--- src/rtl/shadow_capture_pkg.sv ---
// Shared definitions for the shadow capture ring.
//   - dump FSM state encoding (IDLE, LOAD, SHIFT, DONE)
//   - lane_len(): ceiling divide of snapshot bits over output lanes
//   - ptr_w():    ring pointer width, never below 1 bit
package shadow_capture_pkg;

  typedef logic [1:0] dump_state_t;

  localparam dump_state_t StIdle  = 2'd0;
  localparam dump_state_t StLoad  = 2'd1;
  localparam dump_state_t StShift = 2'd2;
  localparam dump_state_t StDone  = 2'd3;

  function automatic int unsigned lane_len(input int unsigned bits, input int unsigned chains);
    return (bits + chains - 1) / chains;
  endfunction

  function automatic int unsigned ptr_w(input int unsigned depth);
    return (depth > 1) ? $clog2(depth) : 1;
  endfunction

endpackage

--- src/rtl/shadow_snapshot_ram.sv ---
// Snapshot storage: DEPTH x W words, one synchronous write port and one
// combinational read port. The dump FSM's LOAD state acts as the read register.
// Ports:
//   clk    in  clock
//   we     in  write enable
//   waddr  in  write slot
//   wdata  in  snapshot word to store
//   raddr  in  read slot
//   rdata  out stored word at raddr (combinational)
module shadow_snapshot_ram #(
  parameter int unsigned DEPTH = 4,
  parameter int unsigned W     = 64,
  parameter int unsigned PTR_W = 2
) (
  input  logic             clk,
  input  logic             we,
  input  logic [PTR_W-1:0] waddr,
  input  logic [W-1:0]     wdata,
  input  logic [PTR_W-1:0] raddr,
  output logic [W-1:0]     rdata
);

  logic [W-1:0] mem [DEPTH];

  // No reset: slot contents are only read after being written.
  always_ff @(posedge clk) begin
    if (we) mem[waddr] <= wdata;
  end

  assign rdata = mem[raddr];

endmodule

--- src/rtl/shadow_capture_ring.sv ---
// Multi-snapshot shadow capture: freezes up to DEPTH copies of din on
// capture_en and drains them oldest-first over CHAINS_OUT serial lanes
// (LSB first, valid/ready handshake). Lane j carries W[j*L +: L].
// Optional feature macro: SHADOW_CAPTURE_TSTAMP_EN appends a free-running
// TS_WIDTH timestamp in the low bits of each snapshot word.
// Ports:
//   clk, rst_n       clock, asynchronous active-low reset
//   capture_en, din  snapshot request and state vector
//   clear            synchronous flush of ring, FSM and overflow
//   dump_req         level request to drain snapshots
//   chains_out       one bit per lane per beat
//   chains_out_vld   beat valid
//   chains_out_rdy   beat accepted when high with vld
//   chains_out_done  one-cycle pulse after the last beat of a snapshot
//   occupancy        stored snapshot count
//   overflow         sticky: a capture was dropped
module shadow_capture_ring
  import shadow_capture_pkg::*;
#(
  parameter int unsigned DFF_BITS   = 64,
  parameter int unsigned CHAINS_OUT = 4,
  parameter int unsigned DEPTH      = 4,
  parameter int unsigned TS_WIDTH   = 16
) (
  input  logic                       clk,
  input  logic                       rst_n,
  input  logic                       capture_en,
  input  logic [DFF_BITS-1:0]        din,
  input  logic                       clear,
  input  logic                       dump_req,
  output logic [CHAINS_OUT-1:0]      chains_out,
  output logic                       chains_out_vld,
  input  logic                       chains_out_rdy,
  output logic                       chains_out_done,
  output logic [$clog2(DEPTH+1)-1:0] occupancy,
  output logic                       overflow
);

`ifdef SHADOW_CAPTURE_TSTAMP_EN
  localparam int unsigned TS_BITS = TS_WIDTH;
`else
  // Timestamp absent; TS_WIDTH kept in the expression only so it stays referenced.
  localparam int unsigned TS_BITS = 0 * TS_WIDTH;
`endif
  localparam int unsigned W_BITS = DFF_BITS + TS_BITS;
  localparam int unsigned L      = lane_len(W_BITS, CHAINS_OUT);
  localparam int unsigned CNT_W  = $clog2(L + 1);
  localparam int unsigned PTR_W  = ptr_w(DEPTH);
  localparam int unsigned OCC_W  = $clog2(DEPTH + 1);
  localparam int unsigned PAD_W  = CHAINS_OUT * L;

  logic [W_BITS-1:0] wdata, rdata;
  logic [PAD_W-1:0]  word_pad;
  logic [PTR_W-1:0]  wr_ptr_q, wr_ptr_d, rd_ptr_q, rd_ptr_d;
  logic [OCC_W-1:0]  occ_q, occ_d;
  logic              ovf_q, ovf_d;
  dump_state_t       state_q, state_d;
  logic [CNT_W-1:0]  cnt_q, cnt_d;
  logic [L-1:0]      lane_q [CHAINS_OUT];
  logic [L-1:0]      lane_d [CHAINS_OUT];
  logic              push, pop, beat;

`ifdef SHADOW_CAPTURE_TSTAMP_EN
  logic [TS_WIDTH-1:0] ts_q;

  always_ff @(posedge clk or negedge rst_n) begin
    if (!rst_n) ts_q <= '0;
    else        ts_q <= ts_q + 1'b1;
  end

  assign wdata = {din, ts_q};
`else
  assign wdata = din;
`endif

  function automatic logic [PTR_W-1:0] ptr_inc(input logic [PTR_W-1:0] p);
    return (p == PTR_W'(DEPTH - 1)) ? '0 : p + 1'b1;
  endfunction

  shadow_snapshot_ram #(
    .DEPTH (DEPTH),
    .W     (W_BITS),
    .PTR_W (PTR_W)
  ) u_ram (
    .clk   (clk),
    .we    (push & ~clear),
    .waddr (wr_ptr_q),
    .wdata (wdata),
    .raddr (rd_ptr_q),
    .rdata (rdata)
  );

  // Zero-extend so bits past W_BITS shift out as 0 on the top lane.
  assign word_pad = PAD_W'(rdata);

  always_comb begin
    pop      = (state_q == StDone);
    // A slot freed by this cycle's pop can be refilled in the same cycle.
    push     = capture_en & ((occ_q < OCC_W'(DEPTH)) | pop);
    beat     = (state_q == StShift) & chains_out_rdy;
    wr_ptr_d = wr_ptr_q;
    rd_ptr_d = rd_ptr_q;
    occ_d    = occ_q;
    ovf_d    = ovf_q;
    state_d  = state_q;
    cnt_d    = cnt_q;
    lane_d   = lane_q;

    if (push) wr_ptr_d = ptr_inc(wr_ptr_q);
    if (capture_en & ~push) ovf_d = 1'b1;

    case ({push, pop})
      2'b10:   occ_d = occ_q + 1'b1;
      2'b01:   occ_d = occ_q - 1'b1;
      default: occ_d = occ_q;
    endcase

    case (state_q)
      StIdle: begin
        if (dump_req && occ_q != '0) state_d = StLoad;
      end
      StLoad: begin
        for (int j = 0; j < CHAINS_OUT; j++) lane_d[j] = word_pad[j*L +: L];
        cnt_d   = CNT_W'(L);
        state_d = StShift;
      end
      StShift: begin
        if (beat) begin
          for (int j = 0; j < CHAINS_OUT; j++) lane_d[j] = lane_q[j] >> 1;
          cnt_d = cnt_q - 1'b1;
          if (cnt_q == CNT_W'(1)) state_d = StDone;
        end
      end
      StDone: begin
        rd_ptr_d = ptr_inc(rd_ptr_q);
        // Occupancy after this pop is nonzero iff it was above 1 now.
        state_d  = (dump_req && occ_q != OCC_W'(1)) ? StLoad : StIdle;
      end
      default: state_d = StIdle;
    endcase

    if (clear) begin
      wr_ptr_d = '0;
      rd_ptr_d = '0;
      occ_d    = '0;
      ovf_d    = 1'b0;
      state_d  = StIdle;
    end
  end

  always_ff @(posedge clk or negedge rst_n) begin
    if (!rst_n) begin
      wr_ptr_q <= '0;
      rd_ptr_q <= '0;
      occ_q    <= '0;
      ovf_q    <= 1'b0;
      state_q  <= StIdle;
      cnt_q    <= '0;
      for (int j = 0; j < CHAINS_OUT; j++) lane_q[j] <= '0;
    end else begin
      wr_ptr_q <= wr_ptr_d;
      rd_ptr_q <= rd_ptr_d;
      occ_q    <= occ_d;
      ovf_q    <= ovf_d;
      state_q  <= state_d;
      cnt_q    <= cnt_d;
      for (int j = 0; j < CHAINS_OUT; j++) lane_q[j] <= lane_d[j];
    end
  end

  assign chains_out_vld  = (state_q == StShift);
  assign chains_out_done = pop & ~clear;
  assign occupancy       = occ_q;
  assign overflow        = ovf_q;

  always_comb begin
    chains_out = '0;
    for (int j = 0; j < CHAINS_OUT; j++) chains_out[j] = chains_out_vld & lane_q[j][0];
  end

endmodule

--- config.mk ---
export PLATFORM = ihp-sg13g2
export DESIGN_NAME = shadow_capture_ring
export DESIGN_NICKNAME = d
export VERILOG_FILES = /design/src/rtl/shadow_capture_pkg.sv /design/src/rtl/shadow_snapshot_ram.sv /design/src/rtl/shadow_capture_ring.sv
export SDC_FILE = /design/constraint.sdc
export NUM_CORES = 1
export LEC_CHECK = 0
export BUFFER_PORTS_ARGS = -buffer_cell sg13g2_buf_2
export CORE_ASPECT_RATIO = 2
export CORE_UTILIZATION = 35
export DETAILED_ROUTE_END_ITERATION = 12
export GPL_TIMING_DRIVEN = 0
export PLACE_DENSITY = 0.58
export REMOVE_ABC_BUFFERS = 1
export SLEW_MARGIN = 15
export SYNTH_ARGS = -nofsm -noshare
export SYNTH_HDL_FRONTEND = slang
export SYNTH_HIERARCHICAL = 1
export SYNTH_SLANG_ARGS = --single-unit
--- constraint.sdc ---
create_clock -name clk -period 1.75 [get_ports clk]
set_input_delay 0.2625 -clock clk [delete_from_list [all_inputs] [get_ports clk]]
set_output_delay 0.2625 -clock clk [all_outputs]
set_load 0.02 [all_outputs]
==> results.md, run 1 <==
Clock tree:
- The clock root buffer is buf_16.
- Clock tree synthesis inserted a total of 51 buffers.
- The count of H-tree levels built during CTS is 3.
- TritonCTS built the clock tree.
- The total of hold buffers inserted after clock tree synthesis is 0.
- The clock net sink count is 335.
- The longest clock path from root to sink contains 3 buffers.
- For the worst-skew pair, the clock arrives at the later sink with an insertion delay of 0.28 ns.
- The clock-pin transition on the worst setup and hold timing paths is 0.03 ns.

STA:
- The max-slew violation total from the final report was 0.
- The clock skew after layout is 0.00646 ns.
- The slew at the pin closest to its max-slew limit is 0.453 ns.
- The worst slew margin relative to its limit is 81.9%.
- The max-fanout violation count was 0.
- Subtracting the final worst setup slack from the clock period gives 1.63 ns.
- Setup repair after global routing left no endpoint under its margin.
- The final setup TNS is 0 ns.
- The highest achievable clock rate is 613 MHz.
- Setup violations remaining at the end of the flow were counted as 0.
- The number of hold-slack violations in the final timing report is 0.
- The fraction of the cycle the final worst path needs is 93.2%.

Floorplanning:
- The design received a total of 0 well taps at floorplan.
- The initial core utilization is 35.2%.
- The die is 236 µm wide.
- The floorplan step defined a core boundary enclosing 0.0804 mm².
- In this run the count of I/O pins placed on the die edge is 80.
- The die height is 437 µm.
- The floorplan has 106 rows.
- The die covers 0.103 mm².

Hold path:
- The class of the tightest hold or removal check is primary input to register.
- The worst min-delay path endpoint is state_q[0].
- The launch point of the worst hold path is dump_req.
- The depth of the worst hold-timing path is 3.

Setup path:
- In this run the critical register-to-register path is captured at lane_q[30].
- By instance count, the cell type seen most on the critical path is buf_8.
- The data required time of the critical path is 1.49 ns.
- The worst setup path is captured at a primary output.
- Setup slack on the worst reg-to-reg path comes out at 0.13 ns.
- The worst-path cell with the longest stage delay is dfrbpq_1.
- In this run the worst path has a maximum fanout of 8.
- For the worst setup path, the data arrival time is 1.37 ns.
- The worst setup path is launched from a register.
- The reg-to-reg startpoint is state_q[0].
- The largest stage delay on the critical path is 0.18 ns.
- The worst reg-to-reg path cell count is 9.
- The critical path goes through buf_4, nand2b_2, buf_8, buf_8, inv_8, buf_2, buf_8, and2_1, buf_2.
- The critical path class is register to primary output.

Global route:
- The pin count of the biggest net entering global routing is 9.
- The first global-routing pass estimated 77600 µm of wire.
- The total overflow reported by the global router is 0.
- The number of antenna violations at the first check in global routing is 0.
- The number of global-route vias before repair came to 9970.
- Global routing used 6.68% of the available tracks.

Logic synthesis:
- The mean instance size in the synthesized netlist is 26.6 µm².
- The synthesized netlist cell count is 1063.
- The mapped netlist covers 0.0283 mm².
- The fraction of synthesized cell area taken by the top area cell type is 58.0%.
- The largest area contributor in the netlist is dfrbpq_1.
- In this run, synthesis produced a sequential element count of 335.
- The most instantiated flip-flop cell in the synthesis netlist is dfrbpq_1.
- The share of the yosys chip area belonging to registers is 58.0%.
- The synthesized netlist contains 36 unique library cells.
- After synthesis, the cell types taking the most area are dfrbpq_1 (58%), mux2_1 (16%), mux4_1 (8.6%).
- During synthesis, Yosys emitted a total of 4 warnings.

Route:
- For this block, the initial DRC count from the detailed router was 364.
- The antenna violation net count after detailed routing is 0.
- The average wire per standard cell is 34.3 µm.
- Summed over all layers, the routed wires come to 51900 µm.
- The average via count per standard cell is 6.00.
- For this block, the via count after detailed routing is 9061.
- For this run, the detailed router's first-pass iteration total came to 4.
- In the routed design, unresolved DRC markers number 0.

Power:
- The power density over the cells is 762 mW/mm².
- Summed over all cells, the static leakage comes to 3180 nW.
- IR analysis of the VDD net gives a maximum drop of 0.00826 V.

Layout:
- Leaving out fill and tap cells, the most frequent cell in the layout is dfrbpq_1.
- The ratio of cells with drive above 1 in the final layout is 14.2%.
- The area taken by flip-flops and latches is 0.0164 mm².
- In the layout the commonest cells are dfrbpq_1 (334), tiehi (256), mux2_1 (255).
- The count of non-filler cells in the finished layout is 1511.
- The number of antenna cells inserted is 0.
- Summing all multi-input logic gate instances after layout gives 0.0100 mm².
- The fill cell instance count of the final layout is 4714.
- The net count of the finished layout is 1576.
- The growth of design area from synthesis to finish is 17.6%.

Place:
- The count of input and output buffers is 79.
- Routability-driven placement finished with a final weighted congestion of 0.462.
- The half-perimeter wire length after detailed placement is 37800 µm.
- Once placement completed, the tool counted placed cells totaling 1449.

Flow run:
- The tool flagged a number of max-cap violations equal to 0.

Status:
- The run finished with clean final reports.
[worst max-delay path, delay by kind of cell (launching register included)]
kind	cells	cell delay [ns]
and+or+nand+nor	2	0.23
DFF	1	0.18
buffers and inverters	7	0.68
[flip-flops by register name (all words and copies together) (netlist names)]
signal / cells
rd_ptr_q: 2
u_ram/mem: 256
wr_ptr_q: 2
cnt_q: 5
occupancy: 3
state_q: 2
overflow: 1
lane_q: 64
[power breakdown]
| group | total, mW | switching (mW) | internal, mW |
|---|---|---|---|
| Combinational | 3.14 | 1.16 | 1.98 |
| Clock | 7.12 | 2.38 | 4.73 |
| Sequential | 15.1 | 0.947 | 14.2 |
[synth_stat cells, types with 3 or more instances]
cell / count
dfrbpq_1: 335
mux2_1: 255
a21oi_1: 68
o21ai_1: 67
and2_1: 65
mux4_1: 64
nand2_1: 64
buf_16: 24
buf_2: 20
buf_8: 18
inv_1: 9
nor2_1: 9
buf_1: 7
nor2b_1: 7
a22oi_1: 6
nor3_1: 5
buf_4: 4
mux2_2: 4
nand3_1: 4
xor2_1: 4
nand3b_1: 3
[repair_timing]
action / CTS / global route
setup buffers: 4 / 2
pin swaps: 2 / 1
gates resized for setup: 113 / 25
endpoints found under the setup margin: 325 / 194
[per-layer routing]
metal / up-vias / track usage, % / wire length (µm)
Metal1: 4819 / - / -
Metal3: 45 / 10.2 / 22000
Metal2: 4197 / 17.1 / 29500
Metal4: 0 / 0.0495 / 331
Metal5: - / 0 / 0
[area by class of cell]
type,instances,share of cell area [%]
Clock inverter,1,0.0164
Sequential cell,335,49.3
Clock buffer,57,7.77
Inverter,12,0.267
Timing Repair Buffer,208,6.97
Tie cell,256,5.58
Multi-Input combinational cell,642,30.1
[worst max path at each step]
stage / from / to / slack [ns] / cells past startpoint
finish: state_q[0] / chains_out[3] / 0.12 / 9
global route: state_q[0] / lane_q[21] / 0.002 / 8
CTS: state_q[1] / u_ram/mem[3][26] / 0.003 / 10
detailed placement: state_q[1] / u_ram/mem[2][2] / -0.94 / 10
global placement: state_q[0] / u_ram/mem[2][1] / -4.22 / 5
floorplan: state_q[0] / u_ram/mem[2][0] / -1.66 / 5
[cells by family (layout without fill, tap and decap cells)]
| logic type | after synthesis | in the layout | synth area share (%) |
|---|---|---|---|
| and+or+nand+nor | 170 | 170 | 5.18 |
| muxes | 323 | 323 | 25.2 |
| AOI/OAI and AO/OA | 143 | 143 | 4.65 |
| buffers and inverters | 85 | 278 | 6.64 |
| xor gates and xnor gates | 6 | 6 | 0.308 |
| DFF | 335 | 335 | 58.0 |
| other | 1 | 256 | 0.0256 |
[through the flow]
stage	utilization (%)	setup WS (ns)	power (mW)	hold slack, ns	area, µm²
after CTS	41.2	0.00337	25.5	0.143	33100
after global routing	41.4	0.00187	26.3	0.145	33300
after floorplan	-	-1.66	17.4	0.262	28400
final	41.4	0.119	25.4	0.193	33300
after global placement	36.2	-4.22	18.3	0.272	29100
after detailed placement	37.3	-0.941	18.3	0.276	30000
Note: power is estimated with default switching activity, not from simulation.
==> run 2: changes to the inputs <==
Settings changed: CORE_ASPECT_RATIO 2 to not set.
==> results.md, run 2 (same netlist as run 1, synthesis figures left out) <==
Layout:
- The ratio of cells with drive above 1 in the final layout is 14.2%.
- The register name with the most flops is u_ram/mem.
- Leaving out fill and tap cells, the most frequent cell in the layout is dfrbpq_1.
- Fill cells in the final layout number 4562.
- The repair_antennas step left the layout with diodes totalling 0.
- The largest registers in the layout are u_ram/mem: 256 flops, lane_q: 64 flops, cnt_q: 5 flops.
- The register with the most flip-flops in the layout has 256 of them.
- Leaving out fill and tap cells, the most frequent cells in the layout are dfrbpq_1 (333), tiehi (256), mux2_1 (255).
- The net count of the finished layout is 1577.
- The post-route core utilization is 41.9%.
- The area growth from synthesis to layout is 17.7%.

Setup path:
- The most frequent cell on the critical path is buf_8.
- The worst register-to-register path begins at state_q[0].
- For the worst setup path, the data required time is 1.90 ns.
- The critical path class is register to register.
- The worst setup path is captured at a register.
- Broken down by cell family, the worst path's largest delay share belongs to buffers and inverters.
- The largest fanout on the critical path is 8.
- At the worst endpoint, the arrival time is 1.81 ns.
- The sum of buffers and inverters on the critical path is 8.
- The endpoint identified for the worst register-to-register timing path is u_ram/mem[1][21].
- The largest stage delay on the critical path is 0.19 ns.
- The element type at the critical path start is a register.
- The setup check on the worst reg-to-reg path leaves a slack of 0.09 ns.
- Measured in cells, the most critical reg-to-reg path has a length of 13.
- The worst-path cell with the longest stage delay is dfrbpq_2.
- The signal on the critical path passes through buf_8, buf_4, nand2_2, buf_4, a21oi_2, nor2b_2, inv_4, nor3_2, buf_8, buf_8, buf_8, buf_16, mux2_1.

STA:
- Setup violations remaining at the end of the flow were counted as 0.
- The number of hold-slack violations in the final timing report is 0.
- The clock skew after layout is 0.00580 ns.
- For the pin with the worst max-slew slack, the measured transition is 0.453 ns.
- The max-slew violation total from the final report is 0.
- The worst slew margin relative to its limit is 81.9%.
- Summed over all failing endpoints, the final setup total negative slack is 0 ns.
- Setup repair after global routing left no endpoint under its margin.
- The fraction of the cycle the final worst path needs is 95.0%.
- After layout, the minimum clock period comes to 1.66 ns.
- The max-fanout violation count is 0.
- Hold timing on the final database bottoms out at a slack of 0.192 ns.
- The highest achievable clock rate is 602 MHz.

Place:
- The count of input and output buffers is 79.
- Routability-driven placement finished with a final weighted congestion of 0.459.
- The HPWL after detailed placement is 36600 µm.

Clock tree:
- The CTS buffer count is 51.
- CTS built an H-tree with a depth of 3.
- TritonCTS built the clock tree.
- The clock net sink count is 335.
- After clock tree synthesis, the clock-pin slew on the worst setup and hold paths is 0.02 ns.
- The number of buffers on the longest clock path is 3.
- The clock root buffer is buf_16.
- The total of hold buffers inserted after clock tree synthesis is 0.
- The clock latency at the later pin of the worst-skew pair is 0.27 ns.

Global route:
- The number of global-route vias before repair is 9989.
- The wire length of the first global-routing pass is 75800 µm.
- Global routing used 6.45% of the available tracks.
- The number of antenna violations at the first check in global routing came to 0.
- The total overflow reported by the global router is 0.
- Entering global routing, the biggest net connects 9 pins.

Power:
- The power density over the cells is 760 mW/mm².
- In this run the static leakage power is 3140 nW.
- The design draws 25.3 mW.
- The maximum VDD drop is 0.00650 V.

Hold path:
- For hold timing, the worst endpoint is state_q[0].
- The class of the tightest hold or removal check is primary input to register.
- The depth of the worst hold-timing path is 3.
- The startpoint identified for the worst hold timing path is dump_req.

Route:
- In the routed layout, each cell is associated on average with a via count of 5.99.
- The antenna violation net count after detailed routing is 0.
- The post-route DRC violation count is 0.
- The number of vias after detailed routing is 9057.
- Wires add up to 50400 µm.
- For this run, the detailed router's first-pass iteration total came to 4.
- For this block, the initial DRC count from the detailed router was 286.
- The average wire per standard cell is 33.4 µm.

Floorplanning:
- 80 I/O pins were placed.
- The core area is 0.0795 mm².
- After floorplanning, the core was divided into 74 placement rows.
- The initial core utilization is 35.6%.
- The die width is 319 µm.
- The die covers 0.102 mm².
- The die is 319 µm tall.
- For this floorplan the total number of well-tap instances is 0.

Flow run:
- The number of max-cap violations is 0.

Status:
- The run finished with clean final reports.
-- run 2: cell count changes in the layout (fill, tap and decap cells not counted), sizes merged --
cell	change
buf	+1
-- run 2: area by class of cell --
| cell class | count | area [µm²] | share of cell area [%] |
|---|---|---|---|
| Timing Repair Buffer | 209 | 2370 | 7.10 |
| Sequential cell | 335 | 16400 | 49.2 |
| Clock buffer | 57 | 2590 | 7.76 |
| Tie cell | 256 | 1860 | 5.57 |
| Clock inverter | 1 | 5.44 | 0.0163 |
| Inverter | 12 | 88.9 | 0.267 |
| Multi-Input combinational cell | 642 | 10000 | 30.1 |
-- run 2: worst max path at each step --
stage	start	to	slack [ns]	depth (start not counted)
after global routing	rd_ptr_q[0]	lane_q[61]	0.0007	6
after global placement	state_q[0]	u_ram/mem[2][63]	-3.99	5
final	state_q[0]	u_ram/mem[1][21]	0.09	13
after CTS	state_q[0]	u_ram/mem[2][48]	0.005	12
after floorplan	state_q[0]	u_ram/mem[2][0]	-1.66	5
after detailed placement	state_q[0]	u_ram/mem[1][34]	-0.86	12
-- run 2: where the power goes --
| group | internal, mW | switching, mW |
|---|---|---|
| Sequential | 14.2 | 0.936 |
| Clock | 4.73 | 2.35 |
| Combinational | 1.98 | 1.14 |
-- run 2: per-layer routing --
| layer | up-vias | global-route usage [%] | routed length (µm) |
|---|---|---|---|
| Metal1 | 4804 | - | - |
| Metal3 | 43 | 10.4 | 22200 |
| Metal5 | - | 0 | 0 |
| Metal2 | 4210 | 15.8 | 27900 |
| Metal4 | 0 | 0.0458 | 329 |
-- run 2: stage by stage --
| step | cell area [µm²] | setup WS (ns) | std cells |
|---|---|---|---|
| floorplan | 28400 | -1.66 | 1245 |
| global placement | 29100 | -3.99 | 1324 |
| detailed placement | 30000 | -0.862 | 1448 |
| CTS | 33200 | 0.00487 | 1511 |
| global route | 33300 | 0.000660 | 1512 |
| finish | 33300 | 0.0882 | 1512 |
-- run 2: timing repair --
item                                    CTS  global route
gates resized for setup                 116            25
pin swaps                                 3             2
endpoints found under the setup margin  325           191
endpoints found under the hold margin     0             0
setup buffers                             7             2
-- run 2: tightest hold or removal path: cells and delay by family --
family | cells | cell delay, ns
buffers and inverters | 1 | 0.06
AO/OA/AOI/OAI | 2 | 0.10
